$ cat src/rtl/alu_cdb_queue.sv
// Result queue between an ALU and its common-data-bus port: strict FIFO with a sticky drop flag.
// Optional empty-queue bypass enabled by defining ALU_CDB_QUEUE_BYPASS_EN.
module alu_cdb_queue #(
   parameter int DEPTH = 4,
   parameter int AW    = 2
) (
   input  logic          clk,
   input  logic          rst,
   input  logic          in_valid,
   input  logic [100:0]  in_data,
   output logic          in_ready,
   output logic          cdb_req,
   input  logic          cdb_granted,
   output logic [100:0]  cdb_dout,
   output logic [AW:0]   count,
   output logic          overflow
);

   localparam logic [AW:0] FULL_CNT = (AW + 1)'(DEPTH);

   logic [100:0]  r_mem [DEPTH];
   logic [AW-1:0] r_head;
   logic [AW-1:0] r_tail;
   logic [AW:0]   r_count;
   logic          r_overflow;

   logic w_full;
   logic w_empty;
   logic w_byp;
   logic w_byp_taken;
   logic w_push;
   logic w_pop;

   assign w_full  = (r_count == FULL_CNT);
   assign w_empty = (r_count == '0);

`ifdef ALU_CDB_QUEUE_BYPASS_EN
   assign w_byp = w_empty & in_valid;
`else
   assign w_byp = 1'b0;
`endif

   // A bypassed result granted in the same cycle goes straight to the bus and is never stored.
   assign w_byp_taken = w_byp & cdb_granted;
   assign w_push      = in_valid & ~w_full & ~w_byp_taken;
   assign w_pop       = ~w_empty & cdb_granted;

   assign in_ready = ~w_full;
   assign cdb_req  = ~w_empty | w_byp;
   assign count    = r_count;
   assign overflow = r_overflow;

   always_comb begin
      cdb_dout = '0;
      if (!w_empty) begin
         cdb_dout = r_mem[r_head];
      end else if (w_byp) begin
         cdb_dout = in_data;
      end
   end

   always_ff @(posedge clk) begin
      if (rst) begin
         r_head     <= '0;
         r_tail     <= '0;
         r_count    <= '0;
         r_overflow <= 1'b0;
      end else begin
         if (w_push) r_tail <= r_tail + 1'b1;
         if (w_pop)  r_head <= r_head + 1'b1;
         case ({w_push, w_pop})
            2'b10:   r_count <= r_count + 1'b1;
            2'b01:   r_count <= r_count - 1'b1;
            default: r_count <= r_count;
         endcase
         if (in_valid && w_full) r_overflow <= 1'b1;
      end
   end

   // Storage is left uninitialised by reset; occupancy alone decides what is valid.
   always_ff @(posedge clk) begin
      if (!rst && w_push) r_mem[r_tail] <= in_data;
   end

endmodule

$ cat config.mk
export PLATFORM = ihp-sg13g2
export DESIGN_NAME = alu_cdb_queue
export DESIGN_NICKNAME = d
export VERILOG_FILES = /design/src/rtl/alu_cdb_queue.sv
export SDC_FILE = /design/constraint.sdc
export NUM_CORES = 1
export LEC_CHECK = 0
export BUFFER_PORTS_ARGS = -buffer_cell sg13g2_buf_2
export CORE_MARGIN = 30
export CORE_UTILIZATION = 55
export DETAILED_ROUTE_END_ITERATION = 10
export PLACE_DENSITY = 0.78
export SLEW_MARGIN = 20
export SYNTH_ARGS = -nofsm -noshare
export SYNTH_HDL_FRONTEND = slang
export SYNTH_SLANG_ARGS = --single-unit
export TNS_END_PERCENT = 100
$ cat constraint.sdc
create_clock -name clk -period 1.9 [get_ports clk]
set_input_delay 0 -clock clk [delete_from_list [all_inputs] [get_ports clk]]
set_output_delay 0 -clock clk [all_outputs]
set_load 0.03 [all_outputs]
Yosys cells after proc, flatten, opt, wreduce, memory -nomap -nowiden
Memories as Yosys holds them, arrays and structs flattened. A register that Yosys moved wholly into a read port is not among the register bits.
Index checks and enable logic that the tools add are counted.
Widths: inputs -> output; s select.
- bits in registers: 8
- RAM bits: 404
- input bits: 105
- word-level logic and storage cells: 27
- memories: 1
- memories (memory ; depth ; width ; read ports ; clocked after Yosys merged registers in ; write ports ; line ; source):
    r_mem ; 4 ; 101 ; 1 ; 1 ; 1 ; 21 ; logic [100:0] r_mem [DEPTH];
- $add $sub $neg: 4
- equal/unequal tests: 3
- mux-type cells: 6
- bitwise gates (word level): 4
- reduce and logical (&&, ||, !) cells: 5
- operators by type and width (operator ; count):
    $mux 101 ; 1
    $pmux 3 s2 ; 1
    $add 2x1->2 const B ; 2
    $mux 2 ; 2
    $add 3x1->3 const B ; 1
    $eq 3x3->1 const B ; 1
    $logic_not 3->1 ; 1
    $sub 3x1->3 const B ; 1
    $and 1x1->1 ; 2
    $eq 2x1->1 const B ; 1
    $eq 2x2->1 const B ; 1
    $logic_and 1x1->1 ; 2
    $mux 1 ; 2
    $not 1->1 ; 2
    $reduce_bool 2->1 ; 1
    $logic_not 1->1 ; 1

Longest topological paths before layout
Gate-level depths: netlist of run 1.
- word-level depth: 6
- gate-level depth with buffers: 8
- mapped depth without buffers: 4

Worst setup path before layout of run 1
Ideal clock, no wire load.
- kind: flip-flop to flip-flop
- start point: reg r_count[0], in the netlist count[0]
- end point: mem r_mem[3][10]
- setup time: 0.122 ns
- arrival time: 1.158 ns
- required time: 1.778 ns
- path slack: 0.621 ns
- cell stages (with the launch flop): 9
- buffers on the path: 4
- period minus slack after synthesis: 1.279 ns
- path through: dfrbpq_1 -> buf_16 -> nor2_2 -> a21oi_2 -> and4_1 -> buf_8 -> buf_16 -> buf_16 -> mux2_1
- word-level cells in the longest chain between the ends: 6
- RTL lines (what ; line ; source):
    from (decl) ; 24 ; logic [AW:0] r_count;
    from (signal assigned) ; 72 ; 2'b10: r_count <= r_count + 1'b1;
    from (signal assigned) ; 73 ; 2'b01: r_count <= r_count - 1'b1;
    from (signal assigned) ; 74 ; default: r_count <= r_count;
    $eq 3x3->1 ; 34 ; assign w_full = (r_count == FULL_CNT);
    $not 1->1 ; 45 ; assign w_push = in_valid & ~w_full & ~w_byp_taken;
    $and 1x1->1 ; 45 ;
    $logic_and 1x1->1 ; 82 ; if (!rst && w_push) r_mem[r_tail] <= in_data;
    $mux 1 ; 82 ;
    $mux 1 (implied by the code) ; 82 ;
    to (decl) ; 21 ;
Every way passes these cells.

==> flow_summary.toml, run 1 <==
[status]
outcome = "finished, final reports clean"

[clock_tree]
clock_latency_ns = 0.34
post-cts-setup-buffer-count = 0
cts-buffers-inserted = 61
h-tree-depth = 3
cts_buffer_depth = 3
clk_pin_slew_ns = 0.03
cts_tree = "built"
cts_root_buf = "buf_8"
cts.sinks = 414

[critical_path]
worst_setup_path_end_kind = "output pin"
cp.arrival_ns = 1.62
cp.required_ns = 1.90
critPathLaunchType = "register"
critPathMaxStageDelay_ns = 0.31
critical_path_class = "register to output pin"
crit_slowest_cell = "mux4_1"
cp_cell_sequence = "buf_2 > buf_2 > mux4_1 > and2_1 > buf_2"
cpMostUsedCell = "buf_2"
critPathMaxFanout = 8

[place]
port_buffers = 211
placed_area_um2 = 38940
globalplace.congestion = 0.5309
post-place-cells = 1824
dp_hpwl_um = 46430

[synthesis]
syn_avg_cell_area_um2 = 30.07
synthesis.area_um2 = 34790
synth-seq-cells = 414
ys_types = 31
yosysWarnings = 1
ys_seq_area_share_pct = 58.29
syn-instance-count = 1157

[final_layout]
n_fill_cell = 2536
diodes = 0
nNetsFinal = 2096
final_common_cell = "tiehi"
fin_area_um2 = 43400
synthToLayoutAreaGrowth_pct = 24.74
finalNonFillerCells = 1994
layout_common_cells = "tiehi (414), dfrbpq_1 (413), mux2_1 (404)"
drive_above_1_share_pct = 17.05

[global_routing]
grt_max_degree = 9
overflow = 0
track_usage_pct = 8.244
antenna_found_initial = 0
grt_pass1_wl_um = 94590
grt_pass1_vias = 12630

[floorplan]
core_area_um2 = 62630
die_y_um = 311.5
ios = 212
n_tap_cell = 0
fp-row-count = 66
initial_core_util_pct = 55.55
dieWidth_um = 311.5
dieArea_um2 = 97040

[sta]
period_needed_ns = 1.620
finalHoldViolations = 0
rsz0062_at_grt = "false"
setup_tns_ns = 0
relSlewSlack_pct = 82.58
drv_fanout = 0
tightestPinTransition_ns = 0.4367
fmax_ghz = 0.6172
fin_skew_ns = 0.008119
drv_slew = 0
period_share_pct = 85.27
setup_viol = 0

[detailed_routing]
wire_per_inst_um = 31.23
first_iter_violations = 412
wl_um = 62280
wl_metal2_um = 34930
via_per_inst = 5.553
dr.pass1.iters = 4
route.detailed.drc = 0
postRouteAntennaNets = 0
wl_metal4_um = 553
vias = 11070
wl_metal3_um = 26790

[pwr]
vdd_drop_max_uv = 12000
power.density_nw_per_um2 = 603.5
total_leakage_power_nw = 1572

[worst_hold_path]
hold_path.class = "input port to register"

[run]
maxCapViolCount = 0
[path summary, 6_finish.rpt]
path / slack [ns] / start / endpoint / cells after the start
worst max register to register: 0.38 / count[0]$_SDFFE_PP0P_ / r_mem[0][26]$_DFFE_PP_ / 7
worst min register to register: 0.31 / r_mem[3][89]$_DFFE_PP_ / r_mem[3][89]$_DFFE_PP_ / 1
worst max-delay path: 0.28 / register / cdb_dout[62] / 5
worst min-delay path: 0.21 / rst / r_tail[0]$_SDFFE_PP0P_ / 3
[synthesized netlist by cell type]
cell type / instances / area, µm²
nand3b_1: 2 / 25.40
nand3_1: 4 / 36.29
nor2_2: 1 / 10.89
nor2b_1: 1 / 9.072
a221oi_1: 1 / 14.52
nor4_1: 1 / 10.89
inv_8: 1 / 18.14
nand2b_1: 1 / 9.072
buf_16: 21 / 952.6
o21ai_1: 3 / 27.22
mux2_2: 1 / 19.96
buf_1: 24 / 174.2
a21oi_2: 1 / 14.52
dfrbpq_1: 414 / 20280
nor3_1: 1 / 9.072
buf_4: 13 / 188.7
or3_2: 2 / 29.03
nand2_1: 5 / 36.29
buf_2: 7 / 63.50
inv_1: 3 / 16.33
and2_1: 102 / 925.3
buf_8: 23 / 542.5
and3_1: 2 / 25.40
xor2_1: 2 / 29.03
and4_1: 2 / 29.03
a21oi_1: 4 / 36.29
nor2_1: 8 / 58.06
mux4_1: 101 / 3848
tiehi: 1 / 7.258
mux2_1: 404 / 7330
xnor2_1: 1 / 14.52
[registers in the layout, indices dropped and copies added, names as in the netlist, named ones only]
register	cells
r_mem	404
count	3
r_head	2
r_tail	2
overflow	1
[cell families (layout without fill, tap and decap cells)]
kind of cell | after synthesis | after routing | synth area share [%]
multiplexers | 506 | 506 | 32.19
AND/OR/NAND/NOR | 132 | 132 | 3.489
flip-flops | 414 | 414 | 58.29
AO/OA/AOI/OAI | 9 | 9 | 0.2660
buffers and inverters | 92 | 516 | 5.622
XOR/XNOR | 3 | 3 | 0.1252
other | 1 | 414 | 0.02086
[cell type report]
cell class	instances	area, µm²	share of cell area (%)
clock inverter	1	7.258	0.01672
clock buffer	65	2752	6.342
timing repair buffer	446	4770	10.99
tie	414	3005	6.923
inverter	4	34.47	0.07943
multi-input combinational	650	12550	28.91
sequential	414	20280	46.74
[worst max-delay path, delay by kind of cell, from the launching register on]
family,cells,cell delay (ns)
buffers and inverters,3,0.60
DFF,1,0.28
muxes,1,0.31
and+or+nand+nor,1,0.10
[power breakdown]
group | internal, mW | switching [mW]
logic | 2.12 | 1.26
clock network | 4.60 | 2.50
registers | 14.9 | 0.812
total | 21.6 | 4.56
[per-layer routing]
metal	up-vias	part of all wire [%]	GRT usage [%]
Metal1	5943	-	-
Metal4	0	0.89	0.1003
Metal3	71	43	13.05
Metal2	5059	56	20.59
Metal5	-	0	0
[metrics by stage]
stage          power [mW]  utilization (%)  hold slack [ns]  setup slack (ns)
6_report            26.19            69.30           0.2114            0.2799
5_1_grt             26.97            69.30           0.1974            0.1246
4_1_cts             26.27            69.29           0.1994           0.04208
3_5_place_dp        19.03            62.17           0.1642            0.3750
3_3_place_gp        18.88            62.17           0.1567            0.3940
2_1_floorplan       18.06                -           0.1145            0.6208
[timing repair]
action	4_1_cts	5_1_grt
endpoints found under the setup margin	0	12
hold buffers	104	0
gates resized for setup	0	3
hold endpoints to repair	413	0
Power figures use the tool's default switching activity.
==> run 2: changes to the inputs <==
MAX_ROUTING_LAYER = Metal4   (was default)
==> run 2 against run 1 <==
First-iteration DRC count shrank 0.97%. Worst hold slack better by 0.016 ns. Critical path type unchanged. Clock power about the same. Critical endpoint is now cdb_dout[48]. Maximum frequency shrank 0.19%. Global-route usage up 3.1 points. Register-to-register slack improved by 0.02 ns. Wire length fell by 0.14%. Total power about the same. Cell area unchanged. Clock skew hardly changed. Via count rose by 0.26%.
==> flow_summary.toml, run 2 (synthesis results as in run 1) <==
[final_layout]
utilization_pct = 69.30
regArea_um2 = 20280
nNetsFinal = 2096
n_fill_cell = 2536
drive_above_1_share_pct = 17.05
multiInputGateArea_um2 = 12550
largest_register_ffs = 404
top_register = "r_mem"
layout_common_cells = "tiehi (414), dfrbpq_1 (413), mux2_1 (404)"
fin_area_um2 = 43400
synthToLayoutAreaGrowth_pct = 24.74
final_common_cell = "tiehi"
diodes = 0

[place]
globalplace.congestion = 0.6592
dp_hpwl_um = 46430
port_buffers = 211
placed_area_um2 = 38940

[sta]
finalHoldViolations = 0
fmax_ghz = 0.6161
drv_fanout = 0
drv_slew = 0
period_share_pct = 85.43
tightestPinTransition_ns = 0.4460
setup_tns_ns = 0
setup_viol = 0
period_needed_ns = 1.623
relSlewSlack_pct = 82.21
fin_skew_ns = 0.008442
rsz0062_at_grt = "false"

[detailed_routing]
wl_metal2_um = 34900
vias = 11100
wire_per_inst_um = 31.19
dr.pass1.iters = 4
wl_metal4_um = 467
first_iter_violations = 408
route.detailed.drc = 0
wl_metal3_um = 26820
routed.top_layer = "Metal4"
wl_um = 62190
postRouteAntennaNets = 0
via_per_inst = 5.568

[pwr]
power.density_nw_per_um2 = 603.3
total_leakage_power_nw = 1572
vdd_drop_max_uv = 12030

[clock_tree]
clock_latency_ns = 0.33
h-tree-depth = 3
cts.sinks = 414
clk_pin_slew_ns = 0.03
cts_buffer_depth = 3
cts_root_buf = "buf_8"
post-cts-setup-buffer-count = 0
cts_tree = "built"
cts-buffers-inserted = 61

[critical_path]
critical_path_class = "register to output pin"
critPathMaxFanout = 8
cp.required_ns = 1.90
worst_setup_path_end_kind = "output pin"
critPathLaunchType = "register"
cp.arrival_ns = 1.62

[worst_hold_path]
hold_path.class = "input port to register"

[status]
outcome = "finished, final reports clean"

[floorplan]
dieWidth_um = 311.5
fp-row-count = 66
dieArea_um2 = 97040
initial_core_util_pct = 55.55
core_area_um2 = 62630
die_y_um = 311.5
n_tap_cell = 0
ios = 212

[global_routing]
track_usage_pct = 11.39
antenna_found_initial = 0
grt_pass1_vias = 12690
grt_max_degree = 9
grt_pass1_wl_um = 94900
overflow = 0

[run]
maxCapViolCount = 0
[run 2: cell counts in the layout (fill, tap and decap cells not counted)]
No cell type changed its count.
[run 2: worst paths after layout]
path | startpoint | end | slack [ns] | depth (start not counted)
worst max register to register | count[0]$_SDFFE_PP0P_ | r_mem[0][26]$_DFFE_PP_ | 0.40 | 7
worst min-delay path | rst | r_tail[0]$_SDFFE_PP0P_ | 0.23 | 3
worst max-delay path | register | cdb_dout[48] | 0.28 | 5
worst min register to register | r_mem[0][64]$_DFFE_PP_ | r_mem[0][64]$_DFFE_PP_ | 0.31 | 1
[run 2: worst max-delay path, cell delays in order, from the launching register on]
cell and delay [ns]:
dfrbpq_2 0.28, buf_2 0.23, buf_2 0.26, mux4_1 0.31, and2_1 0.10, buf_2 0.11
[run 2: layout make-up]
cell class | instances | area share [%]
clock buffer | 65 | 6.342
timing repair buffer | 446 | 10.99
sequential | 414 | 46.74
clock inverter | 1 | 0.01672
multi-input combinational | 650 | 28.91
tie | 414 | 6.923
inverter | 4 | 0.07943
[run 2: what timing repair did]
action / in CTS / in global routing
endpoints found under the hold margin: 413 / 0
endpoints found under the setup margin: 0 / 12
gates resized for setup: 0 / 3
hold buffers: 104 / 0
[run 2: per-stage QoR]
stage | instances | hold slack (ns) | power [mW] | worst slack (ns)
4_1_cts | 1994 | 0.1994 | 26.27 | 0.04208
5_1_grt | 1994 | 0.1977 | 26.97 | 0.1235
3_3_place_gp | 1824 | 0.1567 | 18.88 | 0.3940
6_report | 1994 | 0.2271 | 26.18 | 0.2769
3_5_place_dp | 1824 | 0.1642 | 19.03 | 0.3750
2_1_floorplan | 1570 | 0.1145 | 18.06 | 0.6208
[run 2: power breakdown]
group          internal (mW)  switching (mW)
Sequential              14.9           0.809
Combinational           2.12            1.25
Clock                   4.60            2.50
Total                   21.6            4.56
[run 2: per-layer routing]
| layer | global-route usage (%) | vias up |
|---|---|---|
| Metal1 | - | 5932 |
| Metal2 | 20.58 | 5097 |
| Metal3 | 13.06 | 73 |
| Metal4 | 0.08723 | 0 |
| Metal5 | - | - |
==> run 3: changes to the inputs <==
CORE_UTILIZATION = 53   (was 55)
PLACE_DENSITY = 0.75   (was 0.78)
==> run 3 against run 2 <==
Sequential power barely moved. Wire length rose by 0.16%. Clock skew rose by 0.0033 ns. Non-clock buffer count rose by 8. Combinational power barely moved. Register-to-register slack improved by 0.04 ns. Global-route usage fell by 0.22 points. Die area rose by 3.0%. Sequential share of layout area barely moved. Largest cell class unchanged. Largest power group unchanged. Highest routed layer unchanged.
==> flow_summary.toml, run 3 (synthesis results as in run 1) <==
[status]
outcome = "finished, final reports clean"

[worst_hold_path]
holdPathStages = 3
hold_path.class = "input port to register"

[critical_path]
critPathLaunchType = "register"
critPathMaxFanout = 8
worst_setup_path_end_kind = "output pin"
cp.required_ns = 1.90
rr_worst_depth = 6
critical_path_class = "register to output pin"
cp.arrival_ns = 1.72
worst-r2r-setup-slack_ns = 0.44

[place]
globalplace.congestion = 0.6698
dp_hpwl_um = 47120
port_buffers = 211
placed_area_um2 = 38920
dp_slack_ns = 0.4437

[pwr]
swShare_pct = 17.25
p_seq_share_pct = 60.1
switchingPower_mw = 4.509
power.density_nw_per_um2 = 602.4
combPwrFrac_pct = 12.9
total_leakage_power_nw = 1693
vdd_drop_max_uv = 5270
pwr-share-clk_pct = 27.0
internal_power_mw = 21.63

[detailed_routing]
vias = 11050
wl_metal2_um = 34930
via_per_inst = 5.517
wl_um = 62290
route.detailed.drc = 0
wire_per_inst_um = 31.11
wl_metal3_um = 26970
first_iter_violations = 424
postRouteAntennaNets = 0
dr.pass1.iters = 4
routed.top_layer = "Metal4"
wl_metal4_um = 386

[global_routing]
grt_pass1_wl_um = 94370
antenna_found_initial = 0
track_usage_pct = 11.16
grt_max_degree = 9
grt_pass1_vias = 12810
overflow = 0

[floorplan]
die_y_um = 316.2
fp-row-count = 67
n_tap_cell = 0
core_area_um2 = 64790
dieArea_um2 = 99990
ios = 212
initial_core_util_pct = 53.70
dieWidth_um = 316.2

[final_layout]
layout_common_cells = "dfrbpq_1 (414), tiehi (414), mux2_1 (404)"
top_register = "r_mem"
diodes = 0
fin_area_um2 = 43400
synthToLayoutAreaGrowth_pct = 24.73
largest_register_ffs = 404
drive_above_1_share_pct = 15.88
nNetsFinal = 2104

[clock_tree]
cts_root_buf = "buf_8"
clk_pin_slew_ns = 0.03
cts_resized = 0
cts_tree = "built"
cts_buffer_depth = 3
clock_latency_ns = 0.35
h-tree-depth = 3
cts.sinks = 414
cts-buffers-inserted = 61

[sta]
rsz0062_at_grt = "false"
fin_skew_ns = 0.01175
setup_tns_ns = 0
drv_fanout = 0
drv_slew = 0
fmax_ghz = 0.5827
setup_viol = 0
tightestPinTransition_ns = 0.4191
relSlewSlack_pct = 83.29
setup_slack_ns = 0.1840
period_needed_ns = 1.716
finalHoldViolations = 0
period_share_pct = 90.32

[run]
maxCapViolCount = 0
[run 3: final cells by class]
type                       count  area [µm²]
timing repair buffer         454        4768
inverter                       4       34.47
clock inverter                 1       7.258
fill                        2760       21400
clock buffer                  65        2752
tie                          414        3005
sequential                   414       20280
multi-input combinational    650       12550
[run 3: power by group through the flow]
stage	Combinational (mW)	Clock (mW)	Sequential, mW
2_1_floorplan	2.59	0	15.5
3_3_place_gp	3.16	0	15.7
3_5_place_dp	3.22	0	15.8
4_1_cts	3.41	7.12	15.7
5_1_grt	3.65	7.42	15.9
6_report	3.38	7.05	15.7
[run 3: timing repair]
item                                   4_1_cts  5_1_grt
endpoints found under the hold margin      414        0
hold buffers                               105        0
setup buffers                                0        0
[run 3: final timing paths]
kind	endpoint	startpoint
min reg2reg	r_mem[3][66]$_DFFE_PP_	r_mem[3][66]$_DFFE_PP_
max reg2reg	r_mem[3][30]$_DFFE_PP_	count[0]$_SDFFE_PP0P_
max	cdb_dout[11]	register
min	r_mem[2][87]$_DFFE_PP_	in_data[87]
[run 3: worst max-delay path, stage by stage (launching register included)]
cell and delay (ns):
dfrbpq_1 0.20, buf_4 0.16, buf_1 0.20, buf_2 0.28
mux4_1 0.31, and2_1 0.10, buf_2 0.12
[run 3: routing by layer]
metal	track usage [%]	up-vias
Metal5	-	-
Metal4	0	0
Metal3	12.82	53
Metal2	20.23	5018
Metal1	-	5975
[run 3: stage by stage]
stage	hold slack (ns)	instances	power (mW)	utilization, %
final	0.2299	2002	26.14	66.98
after floorplan	0.1145	1570	18.06	-
after global placement	0.1695	1831	18.91	60.07
after detailed placement	0.1736	1831	19.05	60.07
after CTS	0.1911	2002	26.26	66.98
after global routing	0.1912	2002	26.95	66.98
